`config.mk`:
```
export PLATFORM = asap7
export DESIGN_NAME = instr_fetch
export DESIGN_NICKNAME = d
export VERILOG_FILES = /design/src/rtl/riscv_pkg.sv /design/src/rtl/fetch_fifo.sv /design/src/rtl/instr_fetch.sv
export SDC_FILE = /design/constraint.sdc
export NUM_CORES = 1
export LEC_CHECK = 0
export ABC_AREA = 1
export BUFFER_PORTS_ARGS = -buffer_cell BUFx2_ASAP7_75t_R
export CORE_MARGIN = 1
export CORE_UTILIZATION = 40
export CORNER = TC
export DETAILED_ROUTE_END_ITERATION = 6
export PLACE_DENSITY = 0.64
export SLEW_MARGIN = 10
export SYNTH_ARGS = -nofsm -noshare
export SYNTH_HDL_FRONTEND = slang
export SYNTH_SLANG_ARGS = --single-unit
```
`constraint.sdc`:
```
# times in ps, capacitances in fF
create_clock -name clk -period 810 [get_ports clk]
set_input_delay 40.5 -clock clk [delete_from_list [all_inputs] [get_ports clk]]
set_output_delay 40.5 -clock clk [all_outputs]
set_load 1 [all_outputs]
```
`src/rtl/riscv_pkg.sv`:
```
// Shared RV32I definitions for the fetch stage and the decoder.
package riscv_pkg;

    // Canonical NOP: addi x0, x0, 0
    localparam logic [31:0] NopInstr = 32'h0000_0013;

    // RV32I major opcodes
    localparam logic [6:0] OpcLui    = 7'b0110111;
    localparam logic [6:0] OpcAuipc  = 7'b0010111;
    localparam logic [6:0] OpcJal    = 7'b1101111;
    localparam logic [6:0] OpcJalr   = 7'b1100111;
    localparam logic [6:0] OpcBranch = 7'b1100011;
    localparam logic [6:0] OpcLoad   = 7'b0000011;
    localparam logic [6:0] OpcStore  = 7'b0100011;
    localparam logic [6:0] OpcOpImm  = 7'b0010011;
    localparam logic [6:0] OpcOp     = 7'b0110011;
    localparam logic [6:0] OpcMisc   = 7'b0001111;
    localparam logic [6:0] OpcSystem = 7'b1110011;

    typedef enum logic [1:0] {
        StBoot,
        StRun,
        StFlush
    } fetch_state_e;

    // One queue slot: instruction word plus the address it came from
    typedef struct packed {
        logic [31:0] pc;
        logic [31:0] instr;
    } fetch_entry_t;

    function automatic logic [31:0] word_align(input logic [31:0] addr);
        return {addr[31:2], 2'b00};
    endfunction

endpackage

```
`src/rtl/fetch_fifo.sv`:
```
// In-order queue of fetched {pc, instr} pairs with synchronous flush.
module fetch_fifo
    import riscv_pkg::*;
#(
    parameter int unsigned DEPTH = 2
) (
    input  logic                       clk,
    input  logic                       rst_n,
    input  logic                       i_push,
    input  fetch_entry_t               i_push_data,
    input  logic                       i_pop,
    input  logic                       i_flush,
    output fetch_entry_t               o_head,
    output logic [$clog2(DEPTH):0]     o_count,
    output logic                       o_empty,
    output logic                       o_full
);

    localparam int unsigned PtrW = $clog2(DEPTH);

    fetch_entry_t           r_mem [DEPTH];
    logic [PtrW-1:0]        r_wr_ptr;
    logic [PtrW-1:0]        r_rd_ptr;
    logic [PtrW:0]          r_count;
    logic                   w_do_push;
    logic                   w_do_pop;

    // Flush overrides both push and pop in the same cycle
    assign w_do_push = i_push & ~o_full & ~i_flush;
    assign w_do_pop  = i_pop & ~o_empty & ~i_flush;

    // Pointer and occupancy tracking; pointers wrap naturally at DEPTH
    always_ff @(posedge clk or negedge rst_n) begin
        if (!rst_n) begin
            r_wr_ptr <= '0;
            r_rd_ptr <= '0;
            r_count  <= '0;
        end else if (i_flush) begin
            r_wr_ptr <= '0;
            r_rd_ptr <= '0;
            r_count  <= '0;
        end else begin
            if (w_do_push) r_wr_ptr <= r_wr_ptr + PtrW'(1);
            if (w_do_pop)  r_rd_ptr <= r_rd_ptr + PtrW'(1);
            r_count <= r_count + (PtrW+1)'(w_do_push) - (PtrW+1)'(w_do_pop);
        end
    end

    // Storage needs no reset: contents are only observed when non-empty
    always_ff @(posedge clk) begin
        if (w_do_push) r_mem[r_wr_ptr] <= i_push_data;
    end

    assign o_head  = r_mem[r_rd_ptr];
    assign o_count = r_count;
    assign o_empty = (r_count == '0);
    assign o_full  = (r_count == (PtrW+1)'(DEPTH));

endmodule

```
`src/rtl/instr_fetch.sv`:
```
// RV32I fetch stage: PC, credit-limited memory requests, response queue, redirect flush.
module instr_fetch
    import riscv_pkg::*;
#(
    parameter logic [31:0] RESET_PC = 32'h0000_0000,
    parameter int unsigned DEPTH    = 2
) (
    input  logic        clk,
    input  logic        rst_n,
    output logic        imem_req_valid,
    input  logic        imem_req_ready,
    output logic [31:0] imem_req_addr,
    input  logic        imem_rsp_valid,
    input  logic [31:0] imem_rsp_data,
    input  logic        redirect_valid,
    input  logic [31:0] redirect_pc,
    output logic        instr_valid,
    input  logic        instr_ready,
    output logic [31:0] instr_out,
    output logic [31:0] instr_pc
);

    localparam int unsigned CntW = $clog2(DEPTH) + 1;

    fetch_state_e   r_state, w_state_next;
    logic [31:0]    r_pc, w_pc_next;
    // PC of the next response expected from memory; responses are in order
    // and a redirect kills everything older, so one counter tags every word.
    logic [31:0]    r_rsp_pc, w_rsp_pc_next;
    // Requests accepted but not yet answered; in FLUSH this is the kill count
    logic [CntW-1:0] r_out, w_out_next;

    logic           w_push, w_pop, w_flush;
    logic           w_req_valid, w_accept, w_credit_ok;
    logic [CntW:0]  w_in_use;
    logic [31:0]    w_target;
    fetch_entry_t   w_push_data, w_head;
    logic [CntW-1:0] w_fifo_count;
    logic           w_fifo_empty, w_fifo_full;

    assign w_target    = word_align(redirect_pc);
    assign w_in_use    = {1'b0, r_out} + {1'b0, w_fifo_count};
    assign w_credit_ok = (w_in_use < (CntW+1)'(DEPTH));
    assign w_req_valid = (r_state == StRun) & ~redirect_valid & w_credit_ok;
    assign w_accept    = w_req_valid & imem_req_ready;
    assign w_push_data = '{pc: r_rsp_pc, instr: imem_rsp_data};

    // State, PC and outstanding-count registers
    always_ff @(posedge clk or negedge rst_n) begin
        if (!rst_n) begin
            r_state  <= StBoot;
            r_pc     <= RESET_PC;
            r_rsp_pc <= RESET_PC;
            r_out    <= '0;
        end else begin
            r_state  <= w_state_next;
            r_pc     <= w_pc_next;
            r_rsp_pc <= w_rsp_pc_next;
            r_out    <= w_out_next;
        end
    end

    // Next-state and queue control; a redirect beats push, pop and request
    always_comb begin
        w_state_next  = r_state;
        w_pc_next     = r_pc;
        w_rsp_pc_next = r_rsp_pc;
        w_out_next    = r_out;
        w_push        = 1'b0;
        w_pop         = 1'b0;
        w_flush       = 1'b0;
        unique case (r_state)
            StBoot: begin
                w_state_next = StRun;
                if (redirect_valid) begin
                    w_pc_next     = w_target;
                    w_rsp_pc_next = w_target;
                end
            end
            StRun: begin
                if (redirect_valid) begin
                    w_flush       = 1'b1;
                    w_pc_next     = w_target;
                    w_rsp_pc_next = w_target;
                    w_out_next    = r_out - CntW'(imem_rsp_valid);
                    if (w_out_next != '0) w_state_next = StFlush;
                end else begin
                    if (w_accept) w_pc_next = r_pc + 32'd4;
                    if (imem_rsp_valid) begin
                        w_push        = 1'b1;
                        w_rsp_pc_next = r_rsp_pc + 32'd4;
                    end
                    w_pop      = ~w_fifo_empty & instr_ready;
                    w_out_next = r_out + CntW'(w_accept) - CntW'(imem_rsp_valid);
                end
            end
            StFlush: begin
                // Stale responses are dropped and only decrement the kill count
                if (imem_rsp_valid && r_out != '0) w_out_next = r_out - CntW'(1);
                if (redirect_valid) begin
                    w_flush       = 1'b1;
                    w_pc_next     = w_target;
                    w_rsp_pc_next = w_target;
                end
                if (w_out_next == '0) w_state_next = StRun;
            end
            default: w_state_next = StBoot;
        endcase
    end

    fetch_fifo #(
        .DEPTH (DEPTH)
    ) u_fifo (
        .clk         (clk),
        .rst_n       (rst_n),
        .i_push      (w_push),
        .i_push_data (w_push_data),
        .i_pop       (w_pop),
        .i_flush     (w_flush),
        .o_head      (w_head),
        .o_count     (w_fifo_count),
        .o_empty     (w_fifo_empty),
        .o_full      (w_fifo_full)
    );

    assign imem_req_valid = w_req_valid;
    assign imem_req_addr  = r_pc;
    assign instr_valid    = ~w_fifo_empty;
    assign instr_out      = w_fifo_empty ? NopInstr : w_head.instr;
    assign instr_pc       = w_fifo_empty ? r_rsp_pc : w_head.pc;

endmodule
```
`asap7_excerpts/config.mk`:
```
# Some lines of asap7/config.mk
# A value set with ?= is a default, which the design's own settings replace.
export DONT_USE_CELLS          = *x1p*_ASAP7* *xp*_ASAP7*
export DONT_USE_CELLS          += SDF* ICG*
export MIN_ROUTING_LAYER       ?= M2
export MIN_CLK_ROUTING_LAYER   ?= M4
export MAX_ROUTING_LAYER       ?= M7
```
`asap7_excerpts/tech.lef`:
```
# Some lines of asap7/lef/asap7_tech_1x_201209.lef
LAYER M2
  TYPE ROUTING ;
  DIRECTION HORIZONTAL ;
  WIDTH 0.018 ;
  PITCH 0.045 0.036 ;
END M2
LAYER M3
  TYPE ROUTING ;
  DIRECTION VERTICAL ;
  PITCH 0.036 ;
  WIDTH 0.018 ;
END M3
LAYER M4
  TYPE ROUTING ;
  DIRECTION HORIZONTAL ;
  PITCH 0.048 ;
  WIDTH 0.024 ;
END M4
LAYER M5
  TYPE ROUTING ;
  DIRECTION VERTICAL ;
  PITCH 0.048 ;
  WIDTH 0.024 ;
END M5
LAYER M6
  TYPE ROUTING ;
  DIRECTION HORIZONTAL ;
  PITCH 0.064 ;
  WIDTH 0.032 ;
END M6
LAYER M7
  TYPE ROUTING ;
  DIRECTION VERTICAL ;
  PITCH 0.064 ;
  WIDTH 0.032 ;
  TYPE ROUTING ;
  DIRECTION VERTICAL ;
END M7
# Some lines of asap7/lef/asap7sc7p5t_28_R_1x_220121a.lef
SITE asap7sc7p5t
  CLASS CORE ;
  SIZE 0.054 BY 0.270 ;
END asap7sc7p5t
```
`asap7_excerpts/setRC.tcl`:
```
# Some lines of asap7/setRC.tcl
# Resistance in kohm and capacitance in fF, per um of wire. Final timing uses extracted values instead.
set_layer_rc -layer M2 -resistance 4.62311E-02 -capacitance 1.84542E-01
set_layer_rc -layer M3 -resistance 3.63251E-02 -capacitance 1.53955E-01
set_layer_rc -layer M4 -resistance 2.03083E-02 -capacitance 1.89434E-01
set_layer_rc -layer M5 -resistance 1.93005E-02 -capacitance 1.71593E-01
set_layer_rc -layer M6 -resistance 1.18619E-02 -capacitance 1.76146E-01
set_layer_rc -layer M7 -resistance 1.25311E-02 -capacitance 1.47030E-01
set_wire_rc -signal -resistance 3.23151E-02 -capacitance 1.73323E-01
set_wire_rc -clock -resistance 5.13971E-02 -capacitance 1.44549E-01
```
`asap7_excerpts/cells.lib`:
```
/* An excerpt, not the whole library; the values are those that the flow read. Cells: for some kinds
   of gate, the type with the most total area after synthesis of the first run. It also covers part
   of the worst setup path after synthesis of the first run. Delay tables are given for some arcs of
   that path, cut to the rows and columns near its slews and loads. Where several tables fit an
   arc's edges, the slowest sets its delay; tables that set no delay on this path are left out.
   Further tables are examples, with their first few index points only. All files have the units and
   conditions of the first. Everything else is left out. */
/* asap7/lib/NLDM/asap7sc7p5t_INVBUF_RVT_TT_nldm_220122.lib.gz */
library (asap7sc7p5t_INVBUF_RVT_TT_nldm_211120) {
  delay_model : table_lookup;
  capacitive_load_unit (1,ff);
  leakage_power_unit : "1pW";
  time_unit : "1ps";
  voltage_unit : "1V";
  nom_temperature : 25;
  nom_voltage : 0.7;
  operating_conditions (PVT_0P7V_25C) {
    process : 1;
    temperature : 25;
    voltage : 0.7;
  }
  lu_table_template (delay_template_7x7_x1) {
    variable_1 : input_net_transition;
    variable_2 : total_output_net_capacitance;
  }
  cell (BUFx2_ASAP7_75t_R) {
    area : 0.0729;
    pin (Y) {
      direction : output;
      function : "A";
      timing () {
        related_pin : "A";
        timing_sense : positive_unate;
        timing_type : combinational;
        cell_rise (delay_template_7x7_x1) {
          index_1 ("20, 40");
          index_2 ("2.88, 5.76, 11.52");
          values ( \
            "25.515, 31.5351, 43.0399", \
            "31.04, 37.1229, 48.6769" \
          );
        }
      }
    }
    pin (A) {
      direction : input;
      capacitance : 0.534279;
      rise_capacitance : 0.534279;
      fall_capacitance : 0.53423;
    }
  }
  cell (BUFx3_ASAP7_75t_R) {
    area : 0.08748;
    pin (Y) {
      direction : output;
      function : "A";
      timing () {
        related_pin : "A";
        timing_sense : positive_unate;
        timing_type : combinational;
        cell_fall (delay_template_7x7_x1) {
          index_1 ("5, 10, 20");
          index_2 ("2.88, 5.76, 11.52, 23.04");
          values ( \
            "18.8667, 22.6254, 29.2754, 41.9648", \
            "20.5664, 24.3236, 30.9962, 43.6936", \
            "24.2364, 27.9728, 34.4761, 47.1618" \
          );
        }
      }
    }
    pin (A) {
      direction : input;
      capacitance : 0.62959;
      rise_capacitance : 0.62959;
      fall_capacitance : 0.629566;
    }
  }
  cell (INVx2_ASAP7_75t_R) {
    area : 0.05832;
    pin (Y) {
      direction : output;
      function : "!A";
      timing () {
        related_pin : "A";
        timing_sense : negative_unate;
        timing_type : combinational;
        cell_fall (delay_template_7x7_x1) {
          index_1 ("40, 80");
          index_2 ("1.44, 2.88, 5.76");
          values ( \
            "12.5998, 17.2747, 24.2315", \
            "16.4394, 22.9061, 32.6405" \
          );
        }
      }
    }
    pin (A) {
      direction : input;
      capacitance : 1.19281;
      rise_capacitance : 1.19281;
      fall_capacitance : 1.19161;
    }
  }
}
/* asap7/lib/NLDM/asap7sc7p5t_OA_RVT_TT_nldm_211120.lib.gz */
library (asap7sc7p5t_OA_RVT_TT_nldm_211120) {
  lu_table_template (delay_template_7x7_x1) {
    variable_1 : input_net_transition;
    variable_2 : total_output_net_capacitance;
  }
  power_lut_template (power_template_7x7_x1) {
    variable_1 : input_transition_time;
    variable_2 : total_output_net_capacitance;
  }
  cell (OA211x2_ASAP7_75t_R) {
    area : 0.11664;
    pin (Y) {
      direction : output;
      function : "(A1 * B * C) + (A2 * B * C)";
      timing () {
        related_pin : "B";
        timing_sense : positive_unate;
        timing_type : combinational;
        when : "(A1 * A2 * C)";
        cell_fall (delay_template_7x7_x1) {
          index_1 ("20, 40");
          index_2 ("1.44, 2.88");
          values ( \
            "40.1358, 44.159", \
            "47.7278, 51.6978" \
          );
        }
      }
    }
    pin (A1) {
      direction : input;
      capacitance : 0.488092;
      rise_capacitance : 0.483123;
      fall_capacitance : 0.488092;
    }
    pin (A2) {
      direction : input;
      capacitance : 0.516908;
      rise_capacitance : 0.516651;
      fall_capacitance : 0.516908;
    }
    pin (B) {
      direction : input;
      capacitance : 0.393812;
      rise_capacitance : 0.393812;
      fall_capacitance : 0.387549;
    }
    pin (C) {
      direction : input;
      capacitance : 0.404454;
      rise_capacitance : 0.404454;
      fall_capacitance : 0.395856;
    }
  }
  cell (OAI21x1_ASAP7_75t_R) {
    area : 0.11664;
    leakage_power () {
      value : 140.085;
    }
    pin (Y) {
      direction : output;
      function : "(!A1 * !A2) + (!B)";
      internal_power () {
        related_pin : "B";
        when : "(!A1 * A2)";
        rise_power (power_template_7x7_x1) {
          index_1 ("5, 10");
          index_2 ("0.72, 1.44");
          values ( \
            "0.340016, 0.343668", \
            "0.330112, 0.336726" \
          );
        }
      }
    }
    pin (A1) {
      direction : input;
      capacitance : 1.1124;
      rise_capacitance : 1.1124;
      fall_capacitance : 1.09705;
    }
    pin (A2) {
      direction : input;
      capacitance : 0.952497;
      rise_capacitance : 0.952497;
      fall_capacitance : 0.952422;
    }
    pin (B) {
      direction : input;
      capacitance : 1.25069;
      rise_capacitance : 1.24855;
      fall_capacitance : 1.25069;
    }
  }
}
/* asap7/lib/NLDM/asap7sc7p5t_SEQ_RVT_TT_nldm_220123.lib */
library (asap7sc7p5t_SEQ_RVT_TT_nldm_220123) {
  lu_table_template (delay_template_7x7) {
    variable_1 : input_net_transition;
    variable_2 : total_output_net_capacitance;
  }
  power_lut_template (passive_power_template_7x1) {
    variable_1 : input_transition_time;
  }
  cell (DFFASRHQNx1_ASAP7_75t_R) {
    area : 0.37908;
    pin (QN) {
      direction : output;
      function : "IQN";
      timing () {
        related_pin : "CLK";
        timing_sense : non_unate;
        timing_type : rising_edge;
        cell_rise (delay_template_7x7) {
          index_1 ("5, 10, 20");
          index_2 ("2.88, 5.76");
          values ( \
            "65.0016, 79.1087", \
            "66.7304, 80.8384", \
            "70.0939, 84.197" \
          );
        }
      }
    }
    pin (CLK) {
      direction : input;
      capacitance : 0.462899;
      rise_capacitance : 0.462899;
      fall_capacitance : 0.461096;
    }
    pin (D) {
      direction : input;
      capacitance : 0.561679;
      rise_capacitance : 0.561679;
      fall_capacitance : 0.558755;
    }
    pin (RESETN) {
      direction : input;
      capacitance : 0.73979;
      rise_capacitance : 0.73979;
      fall_capacitance : 0.737324;
    }
    pin (SETN) {
      direction : input;
      capacitance : 1.07945;
      rise_capacitance : 1.07724;
      fall_capacitance : 1.07945;
    }
    ff (IQN,IQNN) {
      clear : "!SETN";
      clocked_on : "CLK";
      next_state : "!D";
      preset : "!RESETN";
    }
  }
  cell (DFFHQNx1_ASAP7_75t_R) {
    area : 0.2916;
    leakage_power () {
      value : 229.737;
    }
    pin (QN) {
      direction : output;
      function : "IQN";
    }
    pin (CLK) {
      direction : input;
      capacitance : 0.474736;
      rise_capacitance : 0.474467;
      fall_capacitance : 0.474736;
      internal_power () {
        when : "(!D * !QN)";
        fall_power (passive_power_template_7x1) {
          index_1 ("5, 10, 20");
          values ( \
            "0.573837, 0.570405, 0.564506" \
          );
        }
      }
    }
    pin (D) {
      direction : input;
      capacitance : 0.558822;
      rise_capacitance : 0.558822;
      fall_capacitance : 0.555706;
    }
    ff (IQN,IQNN) {
      clocked_on : "CLK";
      next_state : "!D";
    }
  }
}
/* asap7/lib/NLDM/asap7sc7p5t_SIMPLE_RVT_TT_nldm_211120.lib.gz */
library (asap7sc7p5t_SIMPLE_RVT_TT_nldm_211120) {
  lu_table_template (delay_template_7x7_x1) {
    variable_1 : input_net_transition;
    variable_2 : total_output_net_capacitance;
  }
  cell (NAND2x1_ASAP7_75t_R) {
    area : 0.08748;
    leakage_power () {
      value : 91.2355;
    }
    pin (Y) {
      direction : output;
      function : "(!A) + (!B)";
      timing () {
        related_pin : "B";
        timing_sense : negative_unate;
        timing_type : combinational;
        cell_fall (delay_template_7x7_x1) {
          index_1 ("20, 40, 80");
          index_2 ("0.72, 1.44, 2.88");
          values ( \
            "10.2158, 13.1088, 17.7457", \
            "12.9037, 16.8992, 23.1671", \
            "15.9811, 21.3879, 30.0204" \
          );
        }
      }
    }
    pin (A) {
      direction : input;
      capacitance : 0.990183;
      rise_capacitance : 0.990183;
      fall_capacitance : 0.953971;
    }
    pin (B) {
      direction : input;
      capacitance : 0.990331;
      rise_capacitance : 0.988843;
      fall_capacitance : 0.990331;
    }
  }
  cell (NOR2x1_ASAP7_75t_R) {
    area : 0.08748;
    leakage_power () {
      value : 82.0628;
    }
    pin (Y) {
      direction : output;
      function : "(!A * !B)";
    }
    pin (A) {
      direction : input;
      capacitance : 1.00136;
      rise_capacitance : 0.963743;
      fall_capacitance : 1.00136;
    }
    pin (B) {
      direction : input;
      capacitance : 1.01718;
      rise_capacitance : 1.01718;
      fall_capacitance : 1.01471;
    }
  }
  cell (NOR2x2_ASAP7_75t_R) {
    area : 0.1458;
    pin (Y) {
      direction : output;
      function : "(!A * !B)";
      timing () {
        related_pin : "B";
        timing_sense : negative_unate;
        timing_type : combinational;
        cell_fall (delay_template_7x7_x1) {
          index_1 ("20, 40, 80");
          index_2 ("2.88, 5.76");
          values ( \
            "14.945, 20.0166", \
            "19.7415, 26.3428", \
            "26.1443, 35.2838" \
          );
        }
      }
    }
    pin (A) {
      direction : input;
      capacitance : 1.93079;
      rise_capacitance : 1.86264;
      fall_capacitance : 1.93079;
    }
    pin (B) {
      direction : input;
      capacitance : 2.05083;
      rise_capacitance : 2.05083;
      fall_capacitance : 2.04352;
    }
  }
}
```
Use of the excerpt's cells after synthesis of the first run.
Instances and area: DFFHQNx1 (number 124, total area 36.158 um2); DFFASRHQNx1 (number 68, total area 25.777 um2); OAI21x1 (number 171, total area 19.945 um2); NAND2x1 (number 199, total area 17.409 um2); NOR2x1 (number 156, total area 13.647 um2); BUFx2 (number 82, total area 5.978 um2); BUFx3 (number 19, total area 1.662 um2); NOR2x2 (number 2, total area 0.292 um2); INVx2 (number 3, total area 0.175 um2); OA211x2 (number 1, total area 0.117 um2); types not in the excerpt (21) (number 647, total area 54.733 um2); all cells (number 1472, total area 175.893 um2).

Cell delays on the worst setup path before layout of the first run. OpenSTA, ideal clock, no wires.

Path type: reg-to-reg. Clock arrival at the launching flip-flop: 0.0 ps.

Arc by arc: DFFASRHQNx1 (arc CLK to QN, edges rise to rise, slew at the input 0.0 ps, fanout 4, output load 3.70 fF, arc delay 67.3 ps); INVx2 (arc A to Y, edges rise to fall, slew at the input 46.1 ps, fanout 2, output load 3.05 fF, arc delay 18.6 ps); NAND2x2 (arc B to Y, edges fall to rise, slew at the input 20.6 ps, fanout 3, output load 4.30 fF, arc delay 20.0 ps); NOR2x2 (arc B to Y, edges rise to fall, slew at the input 32.3 ps, fanout 7, output load 4.55 fF, arc delay 21.4 ps); OA211x2 (arc B to Y, edges fall to fall, slew at the input 23.4 ps, fanout 1, output load 0.63 fF, arc delay 39.2 ps); BUFx3 (arc A to Y, edges fall to fall, slew at the input 12.8 ps, fanout 7, output load 6.89 fF, arc delay 26.6 ps); NAND2x2 (arc B to Y, edges fall to rise, slew at the input 19.9 ps, fanout 5, output load 3.34 fF, arc delay 17.8 ps); BUFx2 (arc A to Y, edges rise to rise, slew at the input 30.5 ps, fanout 10, output load 9.89 fF, arc delay 42.7 ps); NAND2x1 (arc B to Y, edges rise to fall, slew at the input 46.9 ps, fanout 1, output load 1.25 fF, arc delay 16.6 ps); OAI21x1 (arc B to Y, edges fall to rise, slew at the input 19.6 ps, fanout 1, output load 0.56 fF, arc delay 9.5 ps).

Arrival time: 279.7 ps. Data required time: 789.0 ps. Setup slack: 509.4 ps.

==> impl_metrics.prom, run 1 <==
# TYPE chip_impl_metric gauge
chip_impl_info{name="status",value="finished, final reports clean"} 1
chip_impl_metric{name="floorplan.io_pins",unit=""} 168
chip_impl_metric{name="floorplan.die_area",unit="µm²"} 528
chip_impl_metric{name="final_antenna_net_count",unit=""} 0
chip_impl_info{name="synth_most_common_cell",value="INVx1"} 1
chip_impl_metric{name="synth_top_cell_area_share",unit=""} 0.206
chip_impl_metric{name="seq_area",unit="µm²"} 61.9
chip_impl_metric{name="routed-wl-m4",unit="µm"} 268
chip_impl_info{name="critical_path.slowest_cell",value="DFFASRHQNx1"} 1
chip_impl_info{name="r2r_start",value="r_state[0]"} 1
chip_impl_metric{name="place.gp.congestion",unit=""} 0.558
chip_impl_info{name="endpoint_kind",value="flip-flop"} 1
chip_impl_metric{name="r2r.worst_path.cells",unit=""} 11
chip_impl_metric{name="cts_sinks",unit=""} 192
chip_impl_info{name="hold_path.class",value="in -> reg"} 1
chip_impl_metric{name="final_period_minus_worst_setup_slack",unit="ps"} 506
chip_impl_metric{name="floorplan.initialDensity",unit=""} 0.405
chip_impl_metric{name="synthCells",unit=""} 1472
chip_impl_info{name="unrepaired_setup_endpoints_after_global_routing",value="no"} 1
chip_impl_metric{name="path_max_fanout",unit=""} 51
chip_impl_metric{name="critical_path.max_stage_delay",unit="ps"} 76
chip_impl_info{name="holdPathEnd",value="r_out[1]"} 1
chip_impl_metric{name="fin_worst_skew",unit="ps"} 8.32
chip_impl_metric{name="detailroute.wirelength.m3",unit="mm"} 1.97
chip_impl_metric{name="drt-total-wl",unit="mm"} 3.88
chip_impl_metric{name="grt_max_degree",unit=""} 96
chip_impl_metric{name="cts.path.max_buffers",unit=""} 2
chip_impl_metric{name="vias_in_the_first_global_route",unit=""} 12300
chip_impl_metric{name="n_antenna_cell",unit=""} 0
chip_impl_metric{name="dr.pass1.iters",unit=""} 4
chip_impl_metric{name="area.growth.synth_to_final",unit="%"} 16.9
chip_impl_metric{name="wl_m2",unit="mm"} 1.53
chip_impl_info{name="cts_tree",value="done"} 1
chip_impl_metric{name="power.ir.vdd_worst",unit="mV"} 2.68
chip_impl_metric{name="max_slew.worst_pin.slew",unit="ps"} 268
chip_impl_metric{name="setup-violations-final",unit=""} 0
chip_impl_info{name="ys_top_cells_by_count",value="INVx1 (224), NAND2x1 (199), OAI21x1 (171)"} 1
chip_impl_metric{name="finalHoldViolations",unit=""} 0
chip_impl_metric{name="worstSkewPairLatency",unit="ps"} 94
chip_impl_metric{name="wl_per_cell",unit="µm"} 2.01
chip_impl_metric{name="die_x",unit="µm"} 23.0
chip_impl_info{name="clock-root-buffer",value="BUFx4"} 1
chip_impl_metric{name="finalMaxSlewViolations",unit=""} 0
chip_impl_metric{name="max-slew-margin-rel",unit=""} 0.163
chip_impl_metric{name="ctsResizeCount",unit=""} 0
chip_impl_info{name="min_from",value="imem_rsp_valid"} 1
chip_impl_metric{name="cp_data_required_time",unit="ps"} 881
chip_impl_metric{name="yosys.cell_types.count",unit=""} 31
chip_impl_metric{name="vias",unit=""} 12800
chip_impl_metric{name="final_period_utilization",unit=""} 0.625
chip_impl_metric{name="whs",unit="ps"} 6.95
chip_impl_info{name="r2r_end",value="imem_req_addr[14]"} 1
chip_impl_metric{name="die_h",unit="µm"} 23.0
chip_impl_metric{name="maxCapViolations",unit=""} 0
chip_impl_metric{name="layout_filler_cell_count",unit=""} 2293
chip_impl_metric{name="htreeDepth",unit=""} 4
chip_impl_metric{name="groute.usage.overall",unit=""} 0.0901
chip_impl_info{name="path_cells",value="INVx2, NAND2x2, NOR2x2, BUFx3, NAND2x1, OAI21x1, NAND2x2, BUFx3, INVx2, AO21x1, NAND2x1"} 1
chip_impl_info{name="worstSetupPathType",value="reg -> reg"} 1
chip_impl_info{name="synth.top_cells.by_area",value="DFFHQNx1 (21%), DFFASRHQNx1 (15%), OAI21x1 (11%), NAND2x1 (9.9%), NOR2x1 (7.8%)"} 1
chip_impl_metric{name="gr-total-overflow",unit=""} 0
chip_impl_info{name="synth_top_flop_cell",value="DFFHQNx1"} 1
chip_impl_metric{name="floorplan.core_area",unit="µm²"} 434
chip_impl_metric{name="place_hpwl",unit="mm"} 2.67
chip_impl_metric{name="grt_pass1_wl",unit="mm"} 6.10
chip_impl_metric{name="netlist_area",unit="µm²"} 176
chip_impl_metric{name="synth-seq-area-share",unit=""} 0.352
chip_impl_metric{name="floorplan.rows",unit=""} 77
chip_impl_info{name="synth_top_area_cell",value="DFFHQNx1"} 1
chip_impl_metric{name="cts-buffers-inserted",unit=""} 17
chip_impl_metric{name="proportion_of_layout_cells_with_a_drive_suffix_above_1",unit=""} 0.309
chip_impl_metric{name="p_leak",unit="nW"} 152
chip_impl_metric{name="worst_setup_hold_path_clk_slew",unit="ps"} 19
chip_impl_metric{name="worst-endpoint-arrival",unit="ps"} 577
chip_impl_metric{name="layout.core_utilization",unit=""} 0.473
chip_impl_metric{name="synth-async-reset-ratio",unit=""} 0.354
chip_impl_metric{name="postSynthRegisterBits",unit=""} 192
chip_impl_metric{name="totalNegativeSetupSlack",unit="ps"} 0
chip_impl_metric{name="timing.hold.worst_path_depth",unit=""} 5
chip_impl_metric{name="multiInputGateArea",unit="µm²"} 95.1
chip_impl_metric{name="worst-r2r-setup-slack",unit="ps"} 304
chip_impl_metric{name="viasPerCell",unit=""} 6.63
chip_impl_info{name="critPathLaunchType",value="flip-flop"} 1
chip_impl_metric{name="p_per_area",unit="nW/µm²"} 8950
chip_impl_metric{name="layout.nets",unit=""} 1832
chip_impl_metric{name="fmax",unit="MHz"} 1980
chip_impl_metric{name="place.port_buffers",unit=""} 161
chip_impl_metric{name="post_detailed_route_drc_marker_count",unit=""} 0
chip_impl_metric{name="yosysWarnings",unit=""} 1
chip_impl_metric{name="detail_route.iter0.violations",unit=""} 184
chip_impl_metric{name="syn_avg_cell_area",unit="µm²"} 0.119
cells in the final DEF (no fill, tap or decap), drive strengths merged:
cell type and n:
NAND3 23, NAND2 203, XOR2 10, BUF 331, AO22 1, OR2 1, AOI21 48, CKINVDC 10
AO21 103, AND4 3, NOR2 158, OR4 2, OA21 78, AND2 81, TIELO 4, NOR3 3
OR3 9, OAI21 171, TIEHI 68, OA211 1, OAI22 2, AOI22 9, INV 228, DFFHQN 124
DFFASRHQN 68, OA22 24, AND3 12
metrics by stage:
stage / instances / area, µm² / setup slack (ps) / power, W
after floorplan: 1542 / 179 / 509 / 0.00143
after global placement: 1759 / 188 / 299 / 0.00158
after detailed placement: 1759 / 188 / 296 / 0.00159
after CTS: 1919 / 205 / 295 / 0.00185
after global routing: 1929 / 206 / 273 / 0.00192
final: 1929 / 206 / 304 / 0.00184
report_power, final:
group	internal, W	total (W)	switching (W)
Combinational	0.000426	0.000932	0.000506
Sequential	0.000518	0.000653	0.000135
Clock	0.000129	0.000255	0.000126
cell type report:
type                       count  share of cell area
multi-input combinational    942               0.463
sequential                   192               0.301
timing repair buffer         310               0.112
inverter                     227              0.0488
clock buffer                  21              0.0220
tap                          154              0.0218
clock inverter                11              0.0167
tie                           72              0.0153
repair_timing:
action,4_1_cts,5_1_grt
setup buffers,0,0
endpoints found under the hold margin,128,15
hold buffers,128,10
flip-flops by register name (all words and copies together) (netlist names):
| name | flops |
|---|---|
| r_rsp_pc | 30 |
| imem_req_addr | 30 |
| u_fifo.o_count | 2 |
| r_state | 2 |
| r_out | 2 |
| u_fifo.r_wr_ptr | 1 |
| u_fifo.r_mem | 124 |
| u_fifo.r_rd_ptr | 1 |
metal layers:
layer | vias to the layer above | global-route usage | part of all wire
M4 | 120 | 0.0298 | 0.069
M3 | 480 | 0.188 | 0.51
M2 | 7054 | 0.197 | 0.39
M6 | 0 | 0 | 0
M1 | 5128 | - | -
M7 | - | 0 | 0
M5 | 0 | 0.0244 | 0.031
worst max path at each step:
stage	startpoint	endpoint	slack [ps]	cells after the start
6_report	r_state[0]	imem_req_addr[14]	304	11
3_5_place_dp	r_state[0]	imem_req_addr[14]	296	11
5_1_grt	r_state[0]	imem_req_addr[14]	273	11
4_1_cts	r_state[0]	imem_req_addr[14]	295	11
2_1_floorplan	r_state[0]	u_fifo.r_mem[0][10]	509	9
3_3_place_gp	r_state[0]	imem_req_addr[15]	299	11
cells by family after synthesis:
kind of cell | Yosys count | share of synthesized area
AND/OR/NAND/NOR | 495 | 0.259
AO/OA/AOI/OAI | 437 | 0.272
buffers and inverters | 336 | 0.107
flip-flops | 192 | 0.352
XOR/XNOR | 10 | 0.00912
other | 2 | 0.000497
critical path, delay by kind of cell, from the launching register on:
family                 cells  cell delay, ps
DFF                        1              76
and+or+nand+nor            5             118
buffers and inverters      4             204
AOI/OAI and AO/OA          2              65
Power figures use the tool's default switching activity.
==> inputs of run 2 (changes only) <==
--- a/config.mk
+++ b/config.mk
@@ -11,7 +11,7 @@
 export CORE_UTILIZATION = 40
 export CORNER = TC
 export DETAILED_ROUTE_END_ITERATION = 6
-export PLACE_DENSITY = 0.64
+export PLACE_DENSITY = 0.66
 export SLEW_MARGIN = 10
 export SYNTH_ARGS = -nofsm -noshare
 export SYNTH_HDL_FRONTEND = slang
==> constraint.sdc (replaced) <==
# times in ps, capacitances in fF
create_clock -name clk -period 420 [get_ports clk]
set_input_delay 21 -clock clk [delete_from_list [all_inputs] [get_ports clk]]
set_output_delay 21 -clock clk [all_outputs]
set_load 1 [all_outputs]
==> run 2 against run 1 <==
Effect of this change:
- sequential power up 93%
- flip-flop and latch count unchanged
- critical path depth decreased by 5
- final area grew 4.6%
- highest routed layer unchanged
- non-clock buffer count rose by 126
- power is 96% higher
- critical path type is now reg -> out
- wire length is 3.6% higher
==> impl_metrics.prom, run 2 (same netlist as run 1, synthesis figures left out) <==
# TYPE chip_impl_metric gauge
chip_impl_info{name="status",value="finished, final reports clean"} 1
chip_impl_metric{name="finalHoldViolations",unit=""} 0
chip_impl_metric{name="routed-wl-m4",unit="µm"} 291
chip_impl_metric{name="switching_share",unit=""} 0.422
chip_impl_metric{name="finalMaxSlewViolations",unit=""} 0
chip_impl_metric{name="worst-endpoint-arrival",unit="ps"} 372
chip_impl_info{name="max_flop_register",value="u_fifo.r_mem"} 1
chip_impl_metric{name="viasPerCell",unit=""} 6.55
chip_impl_info{name="r2r_end",value="u_fifo.r_mem[1][61]"} 1
chip_impl_metric{name="r2r.worst_path.cells",unit=""} 8
chip_impl_metric{name="setup-violations-final",unit=""} 0
chip_impl_metric{name="grt_max_degree",unit=""} 67
chip_impl_metric{name="vias",unit=""} 13500
chip_impl_metric{name="cts_sinks",unit=""} 192
chip_impl_metric{name="n_antenna_cell",unit=""} 0
chip_impl_info{name="min_from",value="redirect_valid"} 1
chip_impl_info{name="cts_tree",value="done"} 1
chip_impl_metric{name="floorplan.rows",unit=""} 77
chip_impl_info{name="worstSetupPathType",value="reg -> out"} 1
chip_impl_metric{name="place_hpwl",unit="mm"} 2.82
chip_impl_metric{name="cts_post_setup_buffers_inserted",unit=""} 0
chip_impl_metric{name="cts.path.max_buffers",unit=""} 2
chip_impl_metric{name="die_h",unit="µm"} 23.0
chip_impl_info{name="final_cell_mix",value="BUFx2 (413), INVx1 (221), NAND2x1 (199)"} 1
chip_impl_metric{name="totalNegativeSetupSlack",unit="ps"} 0
chip_impl_metric{name="vias_in_the_first_global_route",unit=""} 12800
chip_impl_info{name="hold_path.class",value="in -> reg"} 1
chip_impl_metric{name="layout_filler_cell_count",unit=""} 2147
chip_impl_info{name="top_layer",value="M5"} 1
chip_impl_metric{name="die_x",unit="µm"} 23.0
chip_impl_metric{name="max-slew-margin-rel",unit=""} 0.359
chip_impl_metric{name="wl_per_cell",unit="µm"} 1.96
chip_impl_metric{name="cp_data_required_time",unit="ps"} 399
chip_impl_metric{name="proportion_of_layout_cells_with_a_drive_suffix_above_1",unit=""} 0.355
chip_impl_info{name="r2r_start",value="r_state[0]"} 1
chip_impl_metric{name="floorplan.initialDensity",unit=""} 0.405
chip_impl_metric{name="power.internal",unit="W"} 0.00208
chip_impl_info{name="mostFrequentLayoutCell",value="BUFx2"} 1
chip_impl_metric{name="dr.pass1.iters",unit=""} 4
chip_impl_metric{name="seq_area",unit="µm²"} 61.9
chip_impl_metric{name="power.ir.vdd_worst",unit="mV"} 5.53
chip_impl_metric{name="worstSkewPairLatency",unit="ps"} 94
chip_impl_metric{name="post_detailed_route_drc_marker_count",unit=""} 0
chip_impl_metric{name="floorplan.die_area",unit="µm²"} 528
chip_impl_metric{name="p_per_area",unit="nW/µm²"} 16800
chip_impl_metric{name="fin_worst_skew",unit="ps"} 8.44
chip_impl_metric{name="wl_m2",unit="mm"} 1.56
chip_impl_metric{name="grt_pass1_wl",unit="mm"} 6.39
chip_impl_metric{name="area.growth.synth_to_final",unit="%"} 22.2
chip_impl_metric{name="place.port_buffers",unit=""} 161
chip_impl_info{name="unrepaired_setup_endpoints_after_global_routing",value="no"} 1
chip_impl_info{name="clock-root-buffer",value="BUFx4"} 1
chip_impl_metric{name="maxCapViolations",unit=""} 0
chip_impl_metric{name="floorplan.core_area",unit="µm²"} 434
chip_impl_metric{name="final_antenna_net_count",unit=""} 0
chip_impl_metric{name="multiInputGateArea",unit="µm²"} 95.1
chip_impl_metric{name="final-instance-count-excl-fill",unit=""} 2055
chip_impl_metric{name="total_power",unit="W"} 0.00361
chip_impl_metric{name="power.share.combinational",unit=""} 0.521
chip_impl_metric{name="fmax",unit="MHz"} 2550
chip_impl_metric{name="htreeDepth",unit=""} 4
chip_impl_info{name="setup.worst_path.start",value="u_fifo.o_count[1]"} 1
chip_impl_info{name="critPathLaunchType",value="flip-flop"} 1
chip_impl_metric{name="layout_setup_ws",unit="ps"} 27.4
chip_impl_metric{name="place.gp.congestion",unit=""} 0.578
chip_impl_metric{name="detailroute.wirelength.m3",unit="mm"} 2.06
chip_impl_info{name="endpoint_kind",value="output port"} 1
chip_impl_metric{name="floorplan.io_pins",unit=""} 168
chip_impl_metric{name="final_period_minus_worst_setup_slack",unit="ps"} 393
chip_impl_metric{name="post-place-ws",unit="ps"} 62.5
chip_impl_metric{name="drt-total-wl",unit="mm"} 4.02
chip_impl_metric{name="detail_route.iter0.violations",unit=""} 244
chip_impl_metric{name="gr-total-overflow",unit=""} 0
chip_impl_metric{name="groute.usage.overall",unit=""} 0.0937
chip_impl_metric{name="path_max_fanout",unit=""} 28
chip_impl_metric{name="dpl.cell_count",unit=""} 1771
chip_impl_metric{name="worst_setup_hold_path_clk_slew",unit="ps"} 20
chip_impl_metric{name="total_switching_power",unit="W"} 0.00152
chip_impl_info{name="worst_setup_path_endpoint",value="instr_out[16]"} 1
chip_impl_metric{name="cts-buffers-inserted",unit=""} 17
chip_impl_metric{name="final_period_utilization",unit=""} 0.935
chip_impl_metric{name="share_seq_of_total_power",unit=""} 0.349
chip_impl_metric{name="power.clock.fraction",unit=""} 0.130
chip_impl_metric{name="worst-r2r-setup-slack",unit="ps"} 34
chip_impl_metric{name="largest_reg_flops",unit=""} 124
chip_impl_metric{name="max_slew.worst_pin.slew",unit="ps"} 205
chip_impl_metric{name="p_leak",unit="nW"} 163
chip_impl_metric{name="layout.nets",unit=""} 1958
==> run 2: changes by cell type in the layout (fill, tap and decap cells not counted), moves of 2 or more <==
cell,change
BUFx2,+113
BUFx3,+7
BUFx6f,+5
CKINVDCx10,+3
BUFx24,-2
CKINVDCx5p33,-2
CKINVDCx6p67,-2
CKINVDCx8,+2
==> run 2: repair_timing <==
item,in CTS,in global routing
hold buffers,244,8
gates resized for setup,0,0
hold endpoints to repair,172,10
==> run 2: layout make-up <==
class	instances	share of cell area
Clock buffer	18	0.0166
Tap cell	154	0.0209
Sequential cell	192	0.288
Clock inverter	14	0.0190
Inverter	227	0.0467
Tie cell	72	0.0147
Multi-Input combinational cell	942	0.442
Timing Repair Buffer	436	0.152
==> run 2: routing by layer <==
layer | up-vias | global-route usage
M7 | - | 0
M3 | 572 | 0.197
M2 | 7381 | 0.207
M4 | 128 | 0.0268
M5 | 0 | 0.0243
M6 | 0 | 0
M1 | 5380 | -
==> run 2: stage by stage <==
stage	area [µm²]	hold slack [ps]	util
6_report	215	2.60	0.495
5_1_grt	215	-0.0814	0.495
3_3_place_gp	189	48.8	0.435
3_5_place_dp	189	49.0	0.435
4_1_cts	214	0.351	0.493
2_1_floorplan	179	-0.163	-
==> run 2: worst min-delay path by stage <==
stage | to | slack [ps] | cells past startpoint
final | r_rsp_pc[4] | 3 | 4
after global routing | r_rsp_pc[12] | -0.08 | 6
after CTS | r_rsp_pc[30] | 0.4 | 6
after detailed placement | u_fifo.r_mem[0][28] | 49 | 3
after global placement | u_fifo.r_mem[0][28] | 49 | 3
after floorplan | imem_req_addr[10] | -0.2 | 0
==> run 2: critical path: stages (launching register included) <==
cell,delay (ps)
DFFASRHQNx1,72
AND2x2,32
INVx2,52
BUFx3,49
OA21x2,26
OA21x2,22
BUFx2,21
==> run 2: power groups by stage <==
stage | registers (W) | logic [W] | clock network [W]
after CTS | 0.00126 | 0.00189 | 0.000473
final | 0.00126 | 0.00188 | 0.000467
after global routing | 0.00128 | 0.00199 | 0.000491
after floorplan | 0.00115 | 0.00161 | 0
after global placement | 0.00128 | 0.00177 | 0
after detailed placement | 0.00129 | 0.00179 | 0
==> inputs of run 3 (changes only) <==
--- a/config.mk
+++ b/config.mk
@@ -8,10 +8,11 @@
 export ABC_AREA = 1
 export BUFFER_PORTS_ARGS = -buffer_cell BUFx2_ASAP7_75t_R
 export CORE_MARGIN = 1
-export CORE_UTILIZATION = 40
+export CORE_UTILIZATION = 54
 export CORNER = TC
 export DETAILED_ROUTE_END_ITERATION = 6
-export PLACE_DENSITY = 0.66
+export HOLD_SLACK_MARGIN = 10.0
+export PLACE_DENSITY = 0.83
 export SLEW_MARGIN = 10
 export SYNTH_ARGS = -nofsm -noshare
 export SYNTH_HDL_FRONTEND = slang
==> run 3 against run 2 <==
Effect of this change:
- power increased by 1.0%
- critical path depth unchanged
- largest power group unchanged
- setup slack improved by 2.0 ps
- clock power increased by 2%
- non-clock buffer count increased by 20
- sequential power about the same
- core utilization increased by 18 points
- final area increased by 0.31%
- clock-buffer cell count increased by 1
- die area decreased by 24%
- highest routed layer unchanged
- sequential share of layout area decreased by 0.090 points
==> impl_metrics.prom, run 3 (same netlist as run 1, synthesis figures left out) <==
# TYPE chip_impl_metric gauge
chip_impl_info{name="top_layer",value="M5"} 1
chip_impl_metric{name="power.ir.vdd_worst",unit="mV"} 5.33
chip_impl_metric{name="worstSkewPairLatency",unit="ps"} 90
chip_impl_metric{name="post_detailed_route_drc_marker_count",unit=""} 0
chip_impl_metric{name="floorplan.rows",unit=""} 66
chip_impl_metric{name="power.internal",unit="W"} 0.00211
chip_impl_metric{name="wl_m2",unit="mm"} 1.31
chip_impl_metric{name="p_leak",unit="nW"} 164
chip_impl_metric{name="fin_worst_skew",unit="ps"} 7.44
chip_impl_info{name="r2r_start",value="r_state[0]"} 1
chip_impl_metric{name="detail_route.iter0.violations",unit=""} 290
chip_impl_metric{name="grt_pass1_wl",unit="mm"} 6.37
chip_impl_metric{name="place.gp.congestion",unit=""} 0.579
chip_impl_metric{name="floorplan.initialDensity",unit=""} 0.549
chip_impl_metric{name="maxCapViolations",unit=""} 0
chip_impl_info{name="mostFrequentLayoutCell",value="BUFx2"} 1
chip_impl_info{name="max_flop_register",value="u_fifo.r_mem"} 1
chip_impl_metric{name="routed-wl-m4",unit="µm"} 393
chip_impl_info{name="endpoint_kind",value="output port"} 1
chip_impl_info{name="worstSetupPathType",value="reg -> out"} 1
chip_impl_metric{name="groute.usage.overall",unit=""} 0.120
chip_impl_metric{name="max_slew.worst_pin.slew",unit="ps"} 263
chip_impl_metric{name="timing.hold.worst_path_depth",unit=""} 7
chip_impl_metric{name="die_h",unit="µm"} 20.0
chip_impl_metric{name="place.port_buffers",unit=""} 161
chip_impl_metric{name="totalNegativeSetupSlack",unit="ps"} 0
chip_impl_info{name="cts_tree",value="done"} 1
chip_impl_metric{name="detailroute.wirelength.m3",unit="mm"} 2.14
chip_impl_info{name="unrepaired_setup_endpoints_after_global_routing",value="no"} 1
chip_impl_metric{name="area.growth.synth_to_final",unit="%"} 22.6
chip_impl_metric{name="htreeDepth",unit=""} 4
chip_impl_info{name="status",value="finished, final reports clean"} 1
chip_impl_metric{name="whs",unit="ps"} 13.2
chip_impl_metric{name="largest_reg_flops",unit=""} 124
chip_impl_metric{name="grt_max_degree",unit=""} 65
chip_impl_info{name="final_cell_mix",value="BUFx2 (434), INVx1 (221), NAND2x1 (199)"} 1
chip_impl_metric{name="proportion_of_layout_cells_with_a_drive_suffix_above_1",unit=""} 0.362
chip_impl_metric{name="ctsResizeCount",unit=""} 0
chip_impl_info{name="clock-root-buffer",value="BUFx4"} 1
chip_impl_metric{name="viasPerCell",unit=""} 6.76
chip_impl_metric{name="layout.core_utilization",unit=""} 0.673
chip_impl_metric{name="path_max_fanout",unit=""} 26
chip_impl_metric{name="n_antenna_cell",unit=""} 0
chip_impl_metric{name="share_seq_of_total_power",unit=""} 0.346
chip_impl_metric{name="power.clock.fraction",unit=""} 0.130
chip_impl_metric{name="layout_setup_ws",unit="ps"} 29.4
chip_impl_metric{name="vias_in_the_first_global_route",unit=""} 13400
chip_impl_metric{name="cts-buffers-inserted",unit=""} 17
chip_impl_metric{name="dpl.cell_count",unit=""} 1748
chip_impl_metric{name="cts_sinks",unit=""} 192
chip_impl_metric{name="post-place-ws",unit="ps"} 76.4
chip_impl_metric{name="cts_post_setup_buffers_inserted",unit=""} 0
chip_impl_metric{name="worst_setup_hold_path_clk_slew",unit="ps"} 21
chip_impl_metric{name="vias",unit=""} 13900
chip_impl_metric{name="final_period_utilization",unit=""} 0.930
chip_impl_metric{name="fmax",unit="MHz"} 2560
chip_impl_metric{name="dr.pass1.iters",unit=""} 4
chip_impl_metric{name="max-slew-margin-rel",unit=""} 0.177
chip_impl_info{name="setup.worst_path.start",value="u_fifo.o_count[0]"} 1
chip_impl_metric{name="layout.nets",unit=""} 1978
chip_impl_metric{name="final-instance-count-excl-fill",unit=""} 2053
chip_impl_metric{name="floorplan.io_pins",unit=""} 168
chip_impl_metric{name="wl_per_cell",unit="µm"} 1.94
chip_impl_info{name="hold_path.class",value="in -> reg"} 1
chip_impl_metric{name="total_switching_power",unit="W"} 0.00153
chip_impl_metric{name="cts.hold.buffers_added",unit=""} 269
chip_impl_metric{name="p_per_area",unit="nW/µm²"} 16900
chip_impl_metric{name="cts.path.max_buffers",unit=""} 2
chip_impl_metric{name="worst-endpoint-arrival",unit="ps"} 370
chip_impl_metric{name="finalMaxSlewViolations",unit=""} 0
chip_impl_metric{name="floorplan.core_area",unit="µm²"} 320
chip_impl_metric{name="drt-total-wl",unit="mm"} 3.98
chip_impl_metric{name="final_antenna_net_count",unit=""} 0
chip_impl_info{name="critPathLaunchType",value="flip-flop"} 1
chip_impl_metric{name="setup-violations-final",unit=""} 0
chip_impl_info{name="r2r_end",value="u_fifo.r_mem[1][27]"} 1
chip_impl_metric{name="finalHoldViolations",unit=""} 0
chip_impl_metric{name="r2r.worst_path.cells",unit=""} 9
chip_impl_metric{name="final_period_minus_worst_setup_slack",unit="ps"} 391
chip_impl_metric{name="gr-total-overflow",unit=""} 0
chip_impl_info{name="worst_setup_path_endpoint",value="instr_out[5]"} 1
chip_impl_metric{name="worst-r2r-setup-slack",unit="ps"} 45
chip_impl_metric{name="power.share.combinational",unit=""} 0.524
chip_impl_metric{name="place_hpwl",unit="mm"} 2.56
chip_impl_metric{name="cp_data_required_time",unit="ps"} 399
chip_impl_metric{name="die_x",unit="µm"} 20.0
chip_impl_metric{name="floorplan.die_area",unit="µm²"} 402
chip_impl_metric{name="switching_share",unit=""} 0.421
==> run 3: cell types whose count changed in the layout (fill, tap and decap cells not counted), moves of 2 or more <==
| cell | change |
|---|---|
| CKINVDCx8 | -3 |
| BUFx3 | -2 |
| BUFx2 | +21 |
| INVx6 | +2 |
==> run 3: final cells by class <==
class | count | area (µm²)
inverters | 227 | 10.0
well taps | 132 | 3.85
repair buffers | 456 | 34.1
flip-flops and latches | 192 | 61.9
multi-input cells | 942 | 95.1
tie cells | 72 | 3.15
clock inverters | 13 | 3.48
clock buffers | 19 | 3.92
fillers | 1503 | 105
==> run 3: metal layers <==
layer	global-route usage	vias up
M7	0	-
M6	0	0
M5	0.0304	0
M4	0.0310	151
M3	0.271	847
M2	0.247	7452
M1	-	5420
==> run 3: worst min path at each step <==
| stage | startpoint | to |
|---|---|---|
| final | imem_req_ready | r_out[0] |
| after global routing | imem_req_ready | r_out[0] |
| after CTS | redirect_pc[28] | r_rsp_pc[28] |
| after detailed placement | imem_rsp_data[13] | u_fifo.r_mem[1][13] |
| after global placement | imem_rsp_data[6] | u_fifo.r_mem[1][6] |
| after floorplan | rst_n | imem_req_addr[10] |
==> run 3: per-stage QoR <==
| step | total power, W | instance area (µm²) |
|---|---|---|
| after CTS | 0.00363 | 215 |
| after floorplan | 0.00276 | 179 |
| final | 0.00364 | 216 |
| after global placement | 0.00302 | 188 |
| after detailed placement | 0.00305 | 188 |
| after global routing | 0.00377 | 216 |
==> run 3: worst max-delay path, cell delays in order (launching register included) <==
cell	delay, ps
DFFASRHQNx1	73
AND2x2	32
INVx2	44
BUFx3	50
OA21x2	28
OA21x2	22
BUFx2	20
==> run 3: power groups by stage <==
stage          registers, W  logic [W]  clock network, W
6_report            0.00126    0.00191          0.000475
5_1_grt             0.00128    0.00200          0.000492
4_1_cts             0.00126    0.00189          0.000477
3_5_place_dp        0.00128    0.00177                 0
3_3_place_gp        0.00128    0.00175                 0
2_1_floorplan       0.00115    0.00161                 0
